[src/rtl/mod_counter_param.sv]
// Modulo-N up/down counter with load, clear, enable and a wrap-or-saturate policy.
// Flags: combinational terminal count, one-cycle limit pulse and a sticky overflow.
module mod_counter_param #(
  parameter int unsigned     WIDTH     = 4,
  parameter longint unsigned MODULUS   = 16,
  parameter bit              SATURATE  = 1'b0,
  parameter longint unsigned RESET_VAL = 0
) (
  input  logic             clk,
  input  logic             reset,
  input  logic             clear,
  input  logic             set,
  input  logic [WIDTH-1:0] init,
  input  logic             en,
  input  logic             up,
  input  logic             ovf_clr,
  output logic [WIDTH-1:0] out,
  output logic             tc,
  output logic             wrap,
  output logic             ovf
);

  generate
    if (WIDTH < 32'd1 || WIDTH > 32'd32) begin : g_bad_width
      $error("mod_counter_param: WIDTH must be in 1..32");
    end
    if (MODULUS < 64'd2 || MODULUS > (64'd1 << WIDTH)) begin : g_bad_modulus
      $error("mod_counter_param: MODULUS must be in 2..2**WIDTH");
    end
    if (RESET_VAL >= MODULUS) begin : g_bad_reset_val
      $error("mod_counter_param: RESET_VAL must be below MODULUS");
    end
  endgenerate

  localparam logic [WIDTH-1:0] MAX_VAL  = WIDTH'(MODULUS - 64'd1);
  localparam logic [WIDTH-1:0] RST_VAL  = WIDTH'(RESET_VAL);
  localparam logic [WIDTH-1:0] ZERO_VAL = {WIDTH{1'b0}};
  localparam logic [WIDTH-1:0] ONE_VAL  = WIDTH'(32'd1);

  logic             limit_s;
  logic             event_s;
  logic             ovf_next_s;
  logic [WIDTH-1:0] next_out_s;
  logic [WIDTH-1:0] load_val_s;

  // Lookahead: the next enabled edge will hit a count limit.
  always_comb begin
    limit_s = 1'b0;
    if (en) begin
      limit_s = up ? (out == MAX_VAL) : (out == ZERO_VAL);
    end else begin
      limit_s = 1'b0;
    end
  end

  assign tc = limit_s;

  // Next-count selection with clear > set > en priority; only counting raises a limit event.
  always_comb begin
    next_out_s = out;
    event_s    = 1'b0;
    load_val_s = (64'(init) < MODULUS) ? init : MAX_VAL;
    if (clear) begin
      next_out_s = RST_VAL;
    end else if (set) begin
      next_out_s = load_val_s;
    end else if (en) begin
      if (limit_s) begin
        event_s = 1'b1;
        if (SATURATE) begin
          next_out_s = out;
        end else begin
          next_out_s = up ? ZERO_VAL : MAX_VAL;
        end
      end else begin
        next_out_s = up ? (out + ONE_VAL) : (out - ONE_VAL);
      end
    end else begin
      next_out_s = out;
    end
  end

  // Sticky overflow: a limit event on the same edge beats ovf_clr.
  always_comb begin
    ovf_next_s = ovf;
    if (event_s) begin
      ovf_next_s = 1'b1;
    end else if (ovf_clr) begin
      ovf_next_s = 1'b0;
    end else begin
      ovf_next_s = ovf;
    end
  end

  // State register; reset drops any pending limit pulse.
  always_ff @(posedge clk or negedge reset) begin
    if (!reset) begin
      out  <= RST_VAL;
      wrap <= 1'b0;
      ovf  <= 1'b0;
    end else begin
      out  <= next_out_s;
      wrap <= event_s;
      ovf  <= ovf_next_s;
    end
  end

endmodule

[config.mk]
export PLATFORM = ihp-sg13g2
export DESIGN_NAME = mod_counter_param
export DESIGN_NICKNAME = d
export VERILOG_FILES = /design/src/rtl/mod_counter_param.sv
export SDC_FILE = /design/constraint.sdc
export NUM_CORES = 1
export LEC_CHECK = 0
export BUFFER_PORTS_ARGS = -buffer_cell sg13g2_buf_2
export CORE_AREA = 24 24 87 90
export DETAILED_ROUTE_END_ITERATION = 10
export DIE_AREA = 0 0 111 114
export PLACE_DENSITY = 0.44
export SYNTH_ARGS = -nofsm -noshare
export SYNTH_HDL_FRONTEND = slang
export SYNTH_SLANG_ARGS = --single-unit
[constraint.sdc]
create_clock -name clk -period 1.2 [get_ports clk]
set_clock_uncertainty 0.1 [all_clocks]
set_input_delay 0.24 -clock clk [delete_from_list [all_inputs] [get_ports clk]]
set_output_delay 0.24 -clock clk [all_outputs]
set_load 0.01 [all_outputs]
Word level (Yosys, flattened, before mapping) --
Index checks and enable logic that the tools add are counted.
Word-level totals: memory bits (writable) 0, bits in latches 0, register bits 6, word-level logic and storage cells 23, output and inout port bits 7, bits in read-only memories 0, input port bits 11, memories kept 0
Cells by class: bitwise logic cells 0, shift operators 0, multiplexer cells 14, reduce and logical (&&, ||, !) cells 3, eq/ne operators 1, multipliers 0, add/subtract/negate cells 2, order comparisons 0, divide/modulo/power cells 0
Operators by type and width (count):
- $mux W4 | 6
- $mux W1 | 8
- $add A4 B1 Y4 const B | 1
- $eq A4 B4 Y1 const B | 1
- $logic_not A4 Y1 | 1
- $sub A4 B1 Y4 const B | 1
- $reduce_bool A3 Y1 | 1
- $reduce_bool A2 Y1 | 1

Logic depth before layout (Yosys ltp) --
Gate-level depths: netlist of the first run.
depth after elaboration 8, gate-level depth with buffers 4, depth with buffers taken out 4

Least setup slack after synthesis of the first run --
Ideal clock, no wire load.
path kind register to output, start register out[0], end output port tc, setup slack 0.201 ns, arrival 0.659 ns, path buffers 0, data required time 0.860 ns, cell stages (with the launch flop) 5, cell sequence dfrbpq_1 > and4_1 > mux2_1 > nand2_2 > inv_1
Between the ends: word-level cells in the longest chain between the ends 3, elaborated cells between the ends (all ways) 4
Ends and longest elaborated chain:
- start: declaration | RTL line 17 | output logic [WIDTH-1:0] out,
- start signal: assignment | RTL line 102 | out <= next_out_s;
- $eq A4 B4 Y1 / $logic_not A4 Y1 (equally long branches) | RTL line 50 | limit_s = up ? (out == MAX_VAL) : (out == ZERO_VAL);
- $mux W1 * | RTL line 50
- $mux W1 * | RTL line 49 | if (en) begin
- end: declaration | RTL line 18 | output logic tc,
Every way passes the cells marked *; elsewhere a longest branch is shown, timed or not.

Worst setup path in the final report of the first run --
start input port up, end output port tc
Between the ends: word-level cells in the longest chain between the ends 2
Ends and longest elaborated chain:
- start: declaration | RTL line 15 | input logic up,
- $mux W1 | RTL line 50
- $mux W1 | RTL line 49
No other way between the ends.

==> results of run 1 <==
[state kept, by name, summed over array words and instances (netlist names)]
name,cells
out,4
ovf,1
wrap,1
[metal layers]
layer / vias to the layer above / track usage / routed length, um
Metal1: 189 / - / -
Metal2: 156 / 0.03934 / 751
Metal3: 0 / 0.02785 / 738
Metal4: 0 / 0 / 0
Metal5: - / 0 / 0
[worst paths after layout]
| kind | startpoint | end | slack (ns) | depth (start not counted) |
|---|---|---|---|---|
| min reg2reg | ovf | ovf | 0.20 | 2 |
| min | clear | out[0] | 0.13 | 2 |
| min in group asynchronous | reset | ovf | 0.22 | 1 |
| max in group asynchronous | reset | out[0] | 0.76 | 1 |
| max | up | tc | 0.07 | 6 |
| max reg2reg | out[0] | out[2] | 0.22 | 5 |
[Yosys cell counts, drive strengths merged, types with 2 or more instances]
cell type,number,area [um2]
dfrbpq,6,293.9
o21ai,5,45.36
a21oi,4,36.29
inv,4,21.77
nand2,4,32.66
nor3,3,27.22
xor2,3,43.55
and3,2,25.40
nor2,2,14.52
[through the flow]
stage                 util  instances
CTS                 0.2133         59
finish              0.2252         65
floorplan                -         38
global placement    0.2052         56
detailed placement  0.2052         56
global route        0.2252         65
[logic make-up after synthesis]
group	count (synthesis)	synth area share
muxes	1	0.02933
DFF	6	0.4751
xor gates and xnor gates	4	0.09384
and+or+nand+nor	14	0.2346
buffers and inverters	4	0.03519
AOI/OAI and AO/OA	9	0.1320
[final cells by class]
| class | count | area (um2) | area share |
|---|---|---|---|
| inverter | 4 | 21.77 | 0.02542 |
| clock buffer | 3 | 27.22 | 0.03178 |
| multi-input combinational | 28 | 303.0 | 0.3538 |
| sequential | 6 | 299.4 | 0.3496 |
| timing repair buffer | 24 | 205.0 | 0.2394 |
[cells in the final DEF, fill, tap and decap left out]
master	instances
a21oi_1	4
and3_1	2
and4_1	1
buf_1	7
buf_2	20
dfrbpq_1	3
dfrbpq_2	3
inv_1	4
mux2_1	1
nand2_1	3
nand2_2	1
nand2b_1	1
nor2_1	2
nor3_1	3
nor4_2	1
o21ai_1	5
xnor2_1	1
xor2_1	3
[timing repair]
action / in CTS / in global routing
cloned: 0 / 0
endpoints found under the setup margin: 1 / 1
gates resized for setup: 2 / 1
pin swaps: 0 / 2
setup buffers: 0 / 6
[report_power, final]
part	switching (mW)	internal, mW
sequential	0.00657	0.287
combinational	0.0361	0.0373
clock	0.0411	0.0490
==> summary.md, run 1 <==
| Metric | Value |
|---|---|
| Status | finished, final reports clean |
| CP Class | in2out |
| Worst path top cell family by delay | simple AND/OR/NAND/NOR gates |
| CP dominant cell by count | buf_2 |
| Final Hold Fails | 0 |
| Hold_ws | 0.1270 ns |
| DRC viols | 0 |
| Number of library cell types mapped by synthesis | 15 |
| DR vias | 345 |
| Mapped Cells | 38 |
| Vias in the first global route | 363 |
| Crit start category | input pin |
| Horiz. Die Dim | 111 um |
| Final Cell Area | 856.4 um2 |
| Dpl ws | 0.04993 ns |
| FP Rows | 16 |
| Syn Std Cell Area | 618.7 um2 |
| Register area share after synthesis | 0.4751 |
| Max clock buf depth | 2 |
| WP buf/inv | 3 |
| Crit path required time | 0.86 ns |
| # setup viols final | 0 |
| Design Power | 0.4573 mW |
| CTS tree | done |
| Placer Congestion | 0.4932 |
| Detailed-router iteration count before antenna repair | 2 |
| Syn_area_per_cell | 16.28 um2 |
| Core Area | 3803 um2 |
| CTS Sinks | 6 |
| Clock root buffer | buf_2 |
| Min cycle time layout | 1.134 ns |
| Number of placed I/O pins | 18 |
| Total track usage | 0.01643 |
| Peak VDD IR | 0.002285 V |
| Worst min path class | in2reg |
| Total wire length | 1489 um |
| Leak | 185.5 nW |
| Max Slew Vio Count | 0 |
| Via density | 5.308 |
| Largest fanout on the critical path | 5 |
| Crit path largest cell delay | 0.16 ns |
| Fill count | 280 |
| Worst setup margin | 0.06618 ns |
| Maxcap violations | 0 |
| Critical-path cell list | buf_2, nor4_2, mux2_1, nand2_2, inv_1, buf_2 |
| Starting density of the core | 0.1627 |
| Starting DRC count in detailed routing | 30 |
| Max-fanout violation count | 0 |
| First-pass GRT wire length | 2174 um |
| Area Overhead vs Synth | 38.42% |
| Clock Pin Slew Worst Setup and Hold Paths | 0.03 ns |
| GRT overflow | 0 |
| # Taps | 0 |
| Final Cycle Share | 0.9448 |
| # diodes | 0 |
| Worst path arrival time | 0.79 ns |
| Nets in the synthesized netlist | 49 |
| DP Area | 780.2 um2 |
| Initial antenna violation count | 0 |
| Warnings, synthesis | 1 |
| CP Capture Type | output port |
| Flops & latches, synth | 6 |
| Top FF cell, synth | dfrbpq_1 |
| Final HPWL DP | 1278 um |
| DIE AREA | 12650 um2 |
| Die H | 114 um |
| Max-slew headroom | 0.9488 |
| Num CTS Buffers | 3 |
| Unrepaired setup endpoints after global routing | false |
| Critical-path top delay cell | nor4_2 |
| CTS Hold Bufs | 0 |
| Layout cell share with drive strength beyond 1 | 0.3846 |
| Nets | 78 |
| Worst-Skew Late Latency | 0.14 ns |
| PwrDens | 534.0 nW/um2 |
| H-tree Lvls | 1 |
| Routed length per instance | 22.91 um |
| Pin count of the biggest net entering global routing | 8 |
| Setup TNS | 0 ns |
| Fmax achieved | 882.0 MHz |
| Routed Antenna Nets | 0 |
| Port Buffers | 17 |
| Least-Margin Pin Slew | 0.1283 ns |
(Power assumes the default switching activity.)
==> inputs of run 2 (changes only) <==
CAP_MARGIN = 30   (was default)
CORE_AREA = 18 18 81 84   (was 24 24 87 90)
DIE_AREA = 0 0 99 102   (was 0 0 111 114)
==> run 2 against run 1 <==
Compared with the run above:
- total power hardly changed
- clock-buffer cell count stayed put
- die area is 20% lower
- worst setup slack worse by 0.030 ns
- largest power group unchanged
- register-to-register slack better by 0.02 ns
- global-route usage is 0.35 points higher
- critical path depth stayed put
- worst hold slack hardly changed
- critical endpoint unchanged
- sequential cell count stayed put
==> summary.md, run 2 (synthesis results as in run 1) <==
| Metric | Value |
|---|---|
| Fill count | 305 (+8.9%) |
| Setup TNS | 0 ns (unchanged) |
| Routed Antenna Nets | 0 (unchanged) |
| Dpl ws | 0.05037 ns (+0.0004421 ns) |
| H-tree Lvls | 1 (unchanged) |
| # setup viols final | 0 (unchanged) |
| Leak | 197.7 nW (+6.5%) |
| Num CTS Buffers | 3 (unchanged) |
| Final Hold Fails | 0 (unchanged) |
| DIE AREA | 10100 um2 (-20%) |
| DR vias | 324 (-6.1%) |
| Placer Congestion | 0.4649 (-5.7%) |
| Reg2reg start | out[0] |
| Peak VDD IR | 0.002028 V (-11%) |
| Non-Filler Instances | 64 (-1.5%) |
| Fmax achieved | 859.0 MHz (-2.6%) |
| Routed wl Metal3 | 623 um (-16%) |
| Initial antenna violation count | 0 (unchanged) |
| Via density | 5.063 (-4.6%) |
| Worst-Skew Late Latency | 0.14 ns (about the same) |
| Crit path required time | 0.86 ns (about the same) |
| Metal2 WL | 803 um (+6.9%) |
| CP Capture Type | output port |
| Core Area | 4010 um2 (+5.4%) |
| Starting DRC count in detailed routing | 29 (-3.3%) |
| Crit start category | input pin |
| FF-to-FF setup slack | 0.24 ns (+0.02 ns) |
| Routed length per instance | 22.33 um (-2.5%) |
| Worst reg2reg path endpoint | out[2] |
| Most flops, register | out |
| Top Registers | out: 4 flops, ovf: 1 flops, wrap: 1 flops |
| Hold_ws | 0.1269 ns (-0.0001040 ns) |
| Largest register FFs | 4 (unchanged) |
| Layout cell share with drive strength beyond 1 | 0.3906 (+0.006010) |
| Hold endpoint | out[0] |
| Pin count of the biggest net entering global routing | 8 (unchanged) |
| Worst path arrival time | 0.82 ns (+0.03 ns) |
| Hold Path Depth | 2 (unchanged) |
| Maxcap violations | 0 (unchanged) |
| CTS Sinks | 6 (unchanged) |
| Inst Count DP | 56 (unchanged) |
| PwrDens | 538.7 nW/um2 (+0.88%) |
| Clock root buffer | buf_2 |
| Clock Pin Slew Worst Setup and Hold Paths | 0.03 ns (about the same) |
| Starting density of the core | 0.1543 (-0.008392) |
| Vias in the first global route | 342 (-5.8%) |
| Max-slew headroom | 0.9439 (-0.004920) |
| Area Overhead vs Synth | 37.24% |
| Die H | 102 um (-11%) |
| Number of placed I/O pins | 18 (unchanged) |
| Final HPWL DP | 1132 um (-11%) |
| FP Rows | 17 (+1) |
| Status | finished, final reports clean |
| Max clock buf depth | 2 (unchanged) |
| CP Class | in2out |
| Metal4 WL | 2 um (+2 um) |
| Least-Margin Pin Slew | 0.1406 ns (+0.01234 ns) |
| Largest fanout on the critical path | 5 (unchanged) |
| Reg2reg path depth | 5 (unchanged) |
| Horiz. Die Dim | 99 um (-11%) |
| Max Slew Vio Count | 0 (unchanged) |
| Hold Startpoint | clear |
| First-pass GRT wire length | 2109 um (-3.0%) |
| CTS tree | done |
| Worst min path class | in2reg |
| Nets | 77 (-1.3%) |
| Max-fanout violation count | 0 (unchanged) |
| Design Power | 0.4575 mW (about the same) |
| Final Cycle Share | 0.9701 (+0.02525) |
| Most frequent cells in the layout | 20 x buf_2, 6 x buf_1, 5 x o21ai_1 |
| GRT overflow | 0 (unchanged) |
| # Taps | 0 (unchanged) |
| Worst setup margin | 0.03589 ns (-0.03030 ns) |
| DRC viols | 0 (unchanged) |
| Detailed-router iteration count before antenna repair | 2 (unchanged) |
| Port Buffers | 17 (unchanged) |
| Min cycle time layout | 1.164 ns (+0.03030 ns) |
| Top routing layer in use | Metal4 |
| Total track usage | 0.01992 (+0.003487) |
| Total wire length | 1429 um (-4.0%) |
| Most common library cell in the layout ignoring fill and taps | buf_2 |
| # diodes | 0 (unchanged) |
[run 2: cell count changes in the layout (fill, tap and decap cells not counted), sizes merged]
| cell | delta |
|---|---|
| buf | -1 |
[run 2: cell type report]
cell class,instances,area [um2],area share
Sequential cell,6,299.4,0.3526
Timing Repair Buffer,23,197.8,0.2329
Multi-Input combinational cell,28,303.0,0.3568
Inverter,4,21.77,0.02564
Clock buffer,3,27.22,0.03205
[run 2: power by group]
| part | switching, mW | internal [mW] | total (mW) |
|---|---|---|---|
| Clock | 0.0411 | 0.0489 | 0.0903 |
| Combinational | 0.0371 | 0.0366 | 0.0737 |
| Sequential | 0.00637 | 0.287 | 0.293 |
| Total | 0.0846 | 0.373 | 0.457 |
[run 2: per-stage QoR]
stage / cell area (um2) / util
2_1_floorplan: 618.7 / -
3_3_place_gp: 780.2 / 0.1946
3_5_place_dp: 780.2 / 0.1946
4_1_cts: 809.2 / 0.2018
5_1_grt: 849.1 / 0.2118
6_report: 849.1 / 0.2118
[run 2: repair_timing]
action | in CTS | in global routing
hold buffers | 0 | 0
resized for setup | 1 | 2
setup buffers | 0 | 5
setup endpoints to repair | 1 | 1
pin swaps | 0 | 1
[run 2: worst max-delay path by stage]
stage / startpoint / end / slack [ns] / cells past startpoint
global placement: up / tc / 0.05 / 6
detailed placement: up / tc / 0.05 / 6
global route: out[0] / tc / -0.03 / 5
floorplan: out[0] / tc / 0.20 / 4
finish: up / tc / 0.04 / 6
CTS: out[2] / tc / 0.0001 / 5
[run 2: critical path: stages]
cell and delay [ns]:
buf_2 0.09, nor4_2 0.18, mux2_1 0.15, nand2_2 0.06, inv_1 0.03, buf_2 0.08
[run 2: layer usage]
metal | global-route usage | vias to the layer above
Metal5 | 0 | -
Metal1 | - | 188
Metal3 | 0.02973 | 2
Metal4 | 0 | 0
Metal2 | 0.05219 | 134
==> inputs of run 3 (changes only) <==
--- a/config.mk
+++ b/config.mk
@@ -8,7 +8,7 @@
 export BUFFER_PORTS_ARGS = -buffer_cell sg13g2_buf_2
 export CAP_MARGIN = 30
-export CORE_AREA = 18 18 81 84
+export CORE_AREA = 24 24 87 90
 export DETAILED_ROUTE_END_ITERATION = 10
-export DIE_AREA = 0 0 99 102
+export DIE_AREA = 0 0 111 114
 export PLACE_DENSITY = 0.44
 export SYNTH_ARGS = -nofsm -noshare
==> constraint.sdc (replaced) <==
create_clock -name clk -period 1.2 [get_ports clk]
set_clock_uncertainty 0.1 [all_clocks]
set_input_delay 0.24 -clock clk [delete_from_list [all_inputs] [get_ports clk]]
set_output_delay 0.24 -clock clk [all_outputs]
set_load 0.05 [all_outputs]
==> run 3 against run 2 <==
Compared with the run above:
- core utilization rose by 1.4 points
- worst hold slack about the same
- critical path depth fell by 1
- non-clock buffer count shrank 2
- sequential share of layout area down 0.37 points
- first-iteration DRC count shrank 48%
- maximum frequency grew 0.89%
- total power up 6.8%
- register-to-register slack worse by 0.04 ns
- sequential cell count stayed put
- wire length rose by 2.9%
- die area up 25%
- critical path type is now reg2out
- largest cell class unchanged
==> summary.md, run 3 (synthesis results as in run 1) <==
| Metric | Value |
|---|---|
| Largest register FFs | 4 (unchanged) |
| # setup viols final | 0 (unchanged) |
| Worst min path class | in2reg |
| Inst Count DP | 58 (+3.6%) |
| Clock root buffer | buf_2 |
| Initial antenna violation count | 0 (unchanged) |
| Pint | 0.3833 mW (+2.9%) |
| GRT overflow | 0 (unchanged) |
| Most flops, register | out |
| CP Capture Type | output port |
| Final Cycle Share | 0.9615 (-0.008578) |
| DRC viols | 0 (unchanged) |
| Total track usage | 0.01701 (-0.002912) |
| Vias in the first global route | 350 (+2.3%) |
| Port Buffers | 17 (unchanged) |
| Crit start category | flop |
| Max clock buf depth | 2 (unchanged) |
| Starting density of the core | 0.1627 (+0.008392) |
| P_sw | 0.1052 mW (+24%) |
| PwrDens | 569.5 nW/um2 (+5.7%) |
| Nets | 75 (-2.6%) |
| Worst setup margin | 0.04618 ns (+0.01029 ns) |
| Largest fanout on the critical path | 3 (-2) |
| Status | finished, final reports clean |
| Routed Antenna Nets | 0 (unchanged) |
| Storage element area | 299.4 um2 (unchanged) |
| Non-Filler Instances | 63 (-1.6%) |
| Routed length per instance | 23.35 um (+4.6%) |
| Worst path arrival time | 0.81 ns (about the same) |
| Dpl ws | 0.03675 ns (-0.01362 ns) |
| Core Area | 3803 um2 (-5.2%) |
| Gate power share | 0.190 (+0.029) |
| Number of placed I/O pins | 18 (unchanged) |
| Critical-path top delay cell | dfrbpq_2 |
| CTS Sinks | 6 (unchanged) |
| Finished Core Util | 0.2257 (+0.01390) |
| Num CTS Buffers | 3 (unchanged) |
| Clock Pin Slew Worst Setup and Hold Paths | 0.03 ns (about the same) |
| Area Overhead vs Synth | 38.71% |
| Detailed-router iteration count before antenna repair | 2 (unchanged) |
| Multi-input gate area | 303.0 um2 (unchanged) |
| Leak | 182.8 nW (-7.5%) |
| Via density | 5.079 (+0.33%) |
| Peak VDD IR | 0.003103 V (+53%) |
| CTS Hold Bufs | 0 (unchanged) |
| Critical-path cell list | nor4_2, mux2_1, nand2_2, inv_2, buf_8 |
| Sw frac | 0.2153 (+0.03034) |
| FP Rows | 16 (-1) |
| Least-Margin Pin Slew | 0.1303 ns (-0.01033 ns) |
| Starting DRC count in detailed routing | 15 (-48%) |
| Crit path required time | 0.86 ns (about the same) |
| Fill count | 298 (-2.3%) |
| Crit path largest cell delay | 0.19 ns (about the same) |
| Layout cell share with drive strength beyond 1 | 0.4127 (+0.02207) |
| Hold_ws | 0.1271 ns (+0.0002760 ns) |
| Final Cell Area | 858.2 um2 (+1.1%) |
| DIE AREA | 12650 um2 (+25%) |
| Unrepaired setup endpoints after global routing | true |
| First-pass GRT wire length | 2196 um (+4.1%) |
| Max Slew Vio Count | 0 (unchanged) |
| Fmax achieved | 866.7 MHz (+0.89%) |
| Reg power frac | 0.603 (-0.039) |
| Maxcap violations | 0 (unchanged) |
| Clock share of power | 0.207 (+0.010) |
| Pin count of the biggest net entering global routing | 8 (unchanged) |
| Total wire length | 1471 um (+2.9%) |
| Most frequent cells in the layout | 19 x buf_2, 5 x o21ai_1, 5 x buf_1 |
| # Taps | 0 (unchanged) |
| DR vias | 320 (-1.2%) |
| Max-fanout violation count | 0 (unchanged) |
| Top Registers | out: 4 flops, ovf: 1 flops, wrap: 1 flops |
| Horiz. Die Dim | 111 um (+12%) |
| H-tree Lvls | 1 (unchanged) |
| CP Class | reg2out |
| Die H | 114 um (+12%) |
| Min cycle time layout | 1.154 ns (-0.01029 ns) |
| Worst-Skew Late Latency | 0.14 ns (about the same) |
| CTS tree | done |
| Final HPWL DP | 1273 um (+12%) |
| Most common library cell in the layout ignoring fill and taps | buf_2 |
| DP Area | 800.2 um2 (+2.6%) |
| # diodes | 0 (unchanged) |
| Final Hold Fails | 0 (unchanged) |
| Placer Congestion | 0.4942 (+6.3%) |
| Max-slew headroom | 0.9480 (+0.004120) |
## run 3: power by group through the flow
stage	combinational [mW]	sequential, mW	clock (mW)
2_1_floorplan	0.0321	0.319	0
3_3_place_gp	0.0902	0.298	0
3_5_place_dp	0.0907	0.298	0
4_1_cts	0.0920	0.295	0.103
5_1_grt	0.101	0.296	0.115
6_report	0.0927	0.295	0.101
## run 3: worst paths after layout
path / start / end / slack, ns / cells after the start
min in group asynchronous: reset / ovf / 0.21 / 1
min: clear / out[0] / 0.13 / 2
max in group asynchronous: reset / out[1] / 0.76 / 1
min reg2reg: ovf / ovf / 0.19 / 2
max reg2reg: out[0] / ovf / 0.20 / 6
max: out[0] / tc / 0.05 / 5
## run 3: area by class of cell
| class | count | share of cell area |
|---|---|---|
| Sequential cell | 6 | 0.3488 |
| Clock buffer | 4 | 0.04017 |
| Multi-Input combinational cell | 28 | 0.3531 |
| Timing Repair Buffer | 21 | 0.2304 |
| Inverter | 4 | 0.02748 |
## run 3: metal layers
metal / vias to the layer above / wire length [um] / GRT usage
Metal1: 186 / - / -
Metal2: 132 / 750 / 0.04281
Metal3: 2 / 716 / 0.02728
Metal4: 0 / 5 / 0
Metal5: - / 0 / 0
## run 3: timing repair
| action | in CTS | in global routing |
|---|---|---|
| setup endpoints to repair | 1 | 1 |
| endpoints found under the hold margin | 0 | 0 |
| pin swaps | 1 | 1 |
| resized for setup | 1 | 2 |
| setup buffers | 0 | 1 |
## run 3: stage by stage
step                      setup TNS (ns)  total power, mW
after floorplan                        0           0.3507
after global placement                 0           0.3878
after detailed placement               0           0.3886
after CTS                              0           0.4902
after global routing            -0.01531           0.5118
final                                  0           0.4887
## run 3: worst max-delay path: cells and delay by family (launching register included)
| kind | cells | cell delay [ns] |
|---|---|---|
| buffers and inverters | 2 | 0.12 |
| DFF | 1 | 0.19 |
| muxes | 1 | 0.14 |
| and+or+nand+nor | 2 | 0.22 |
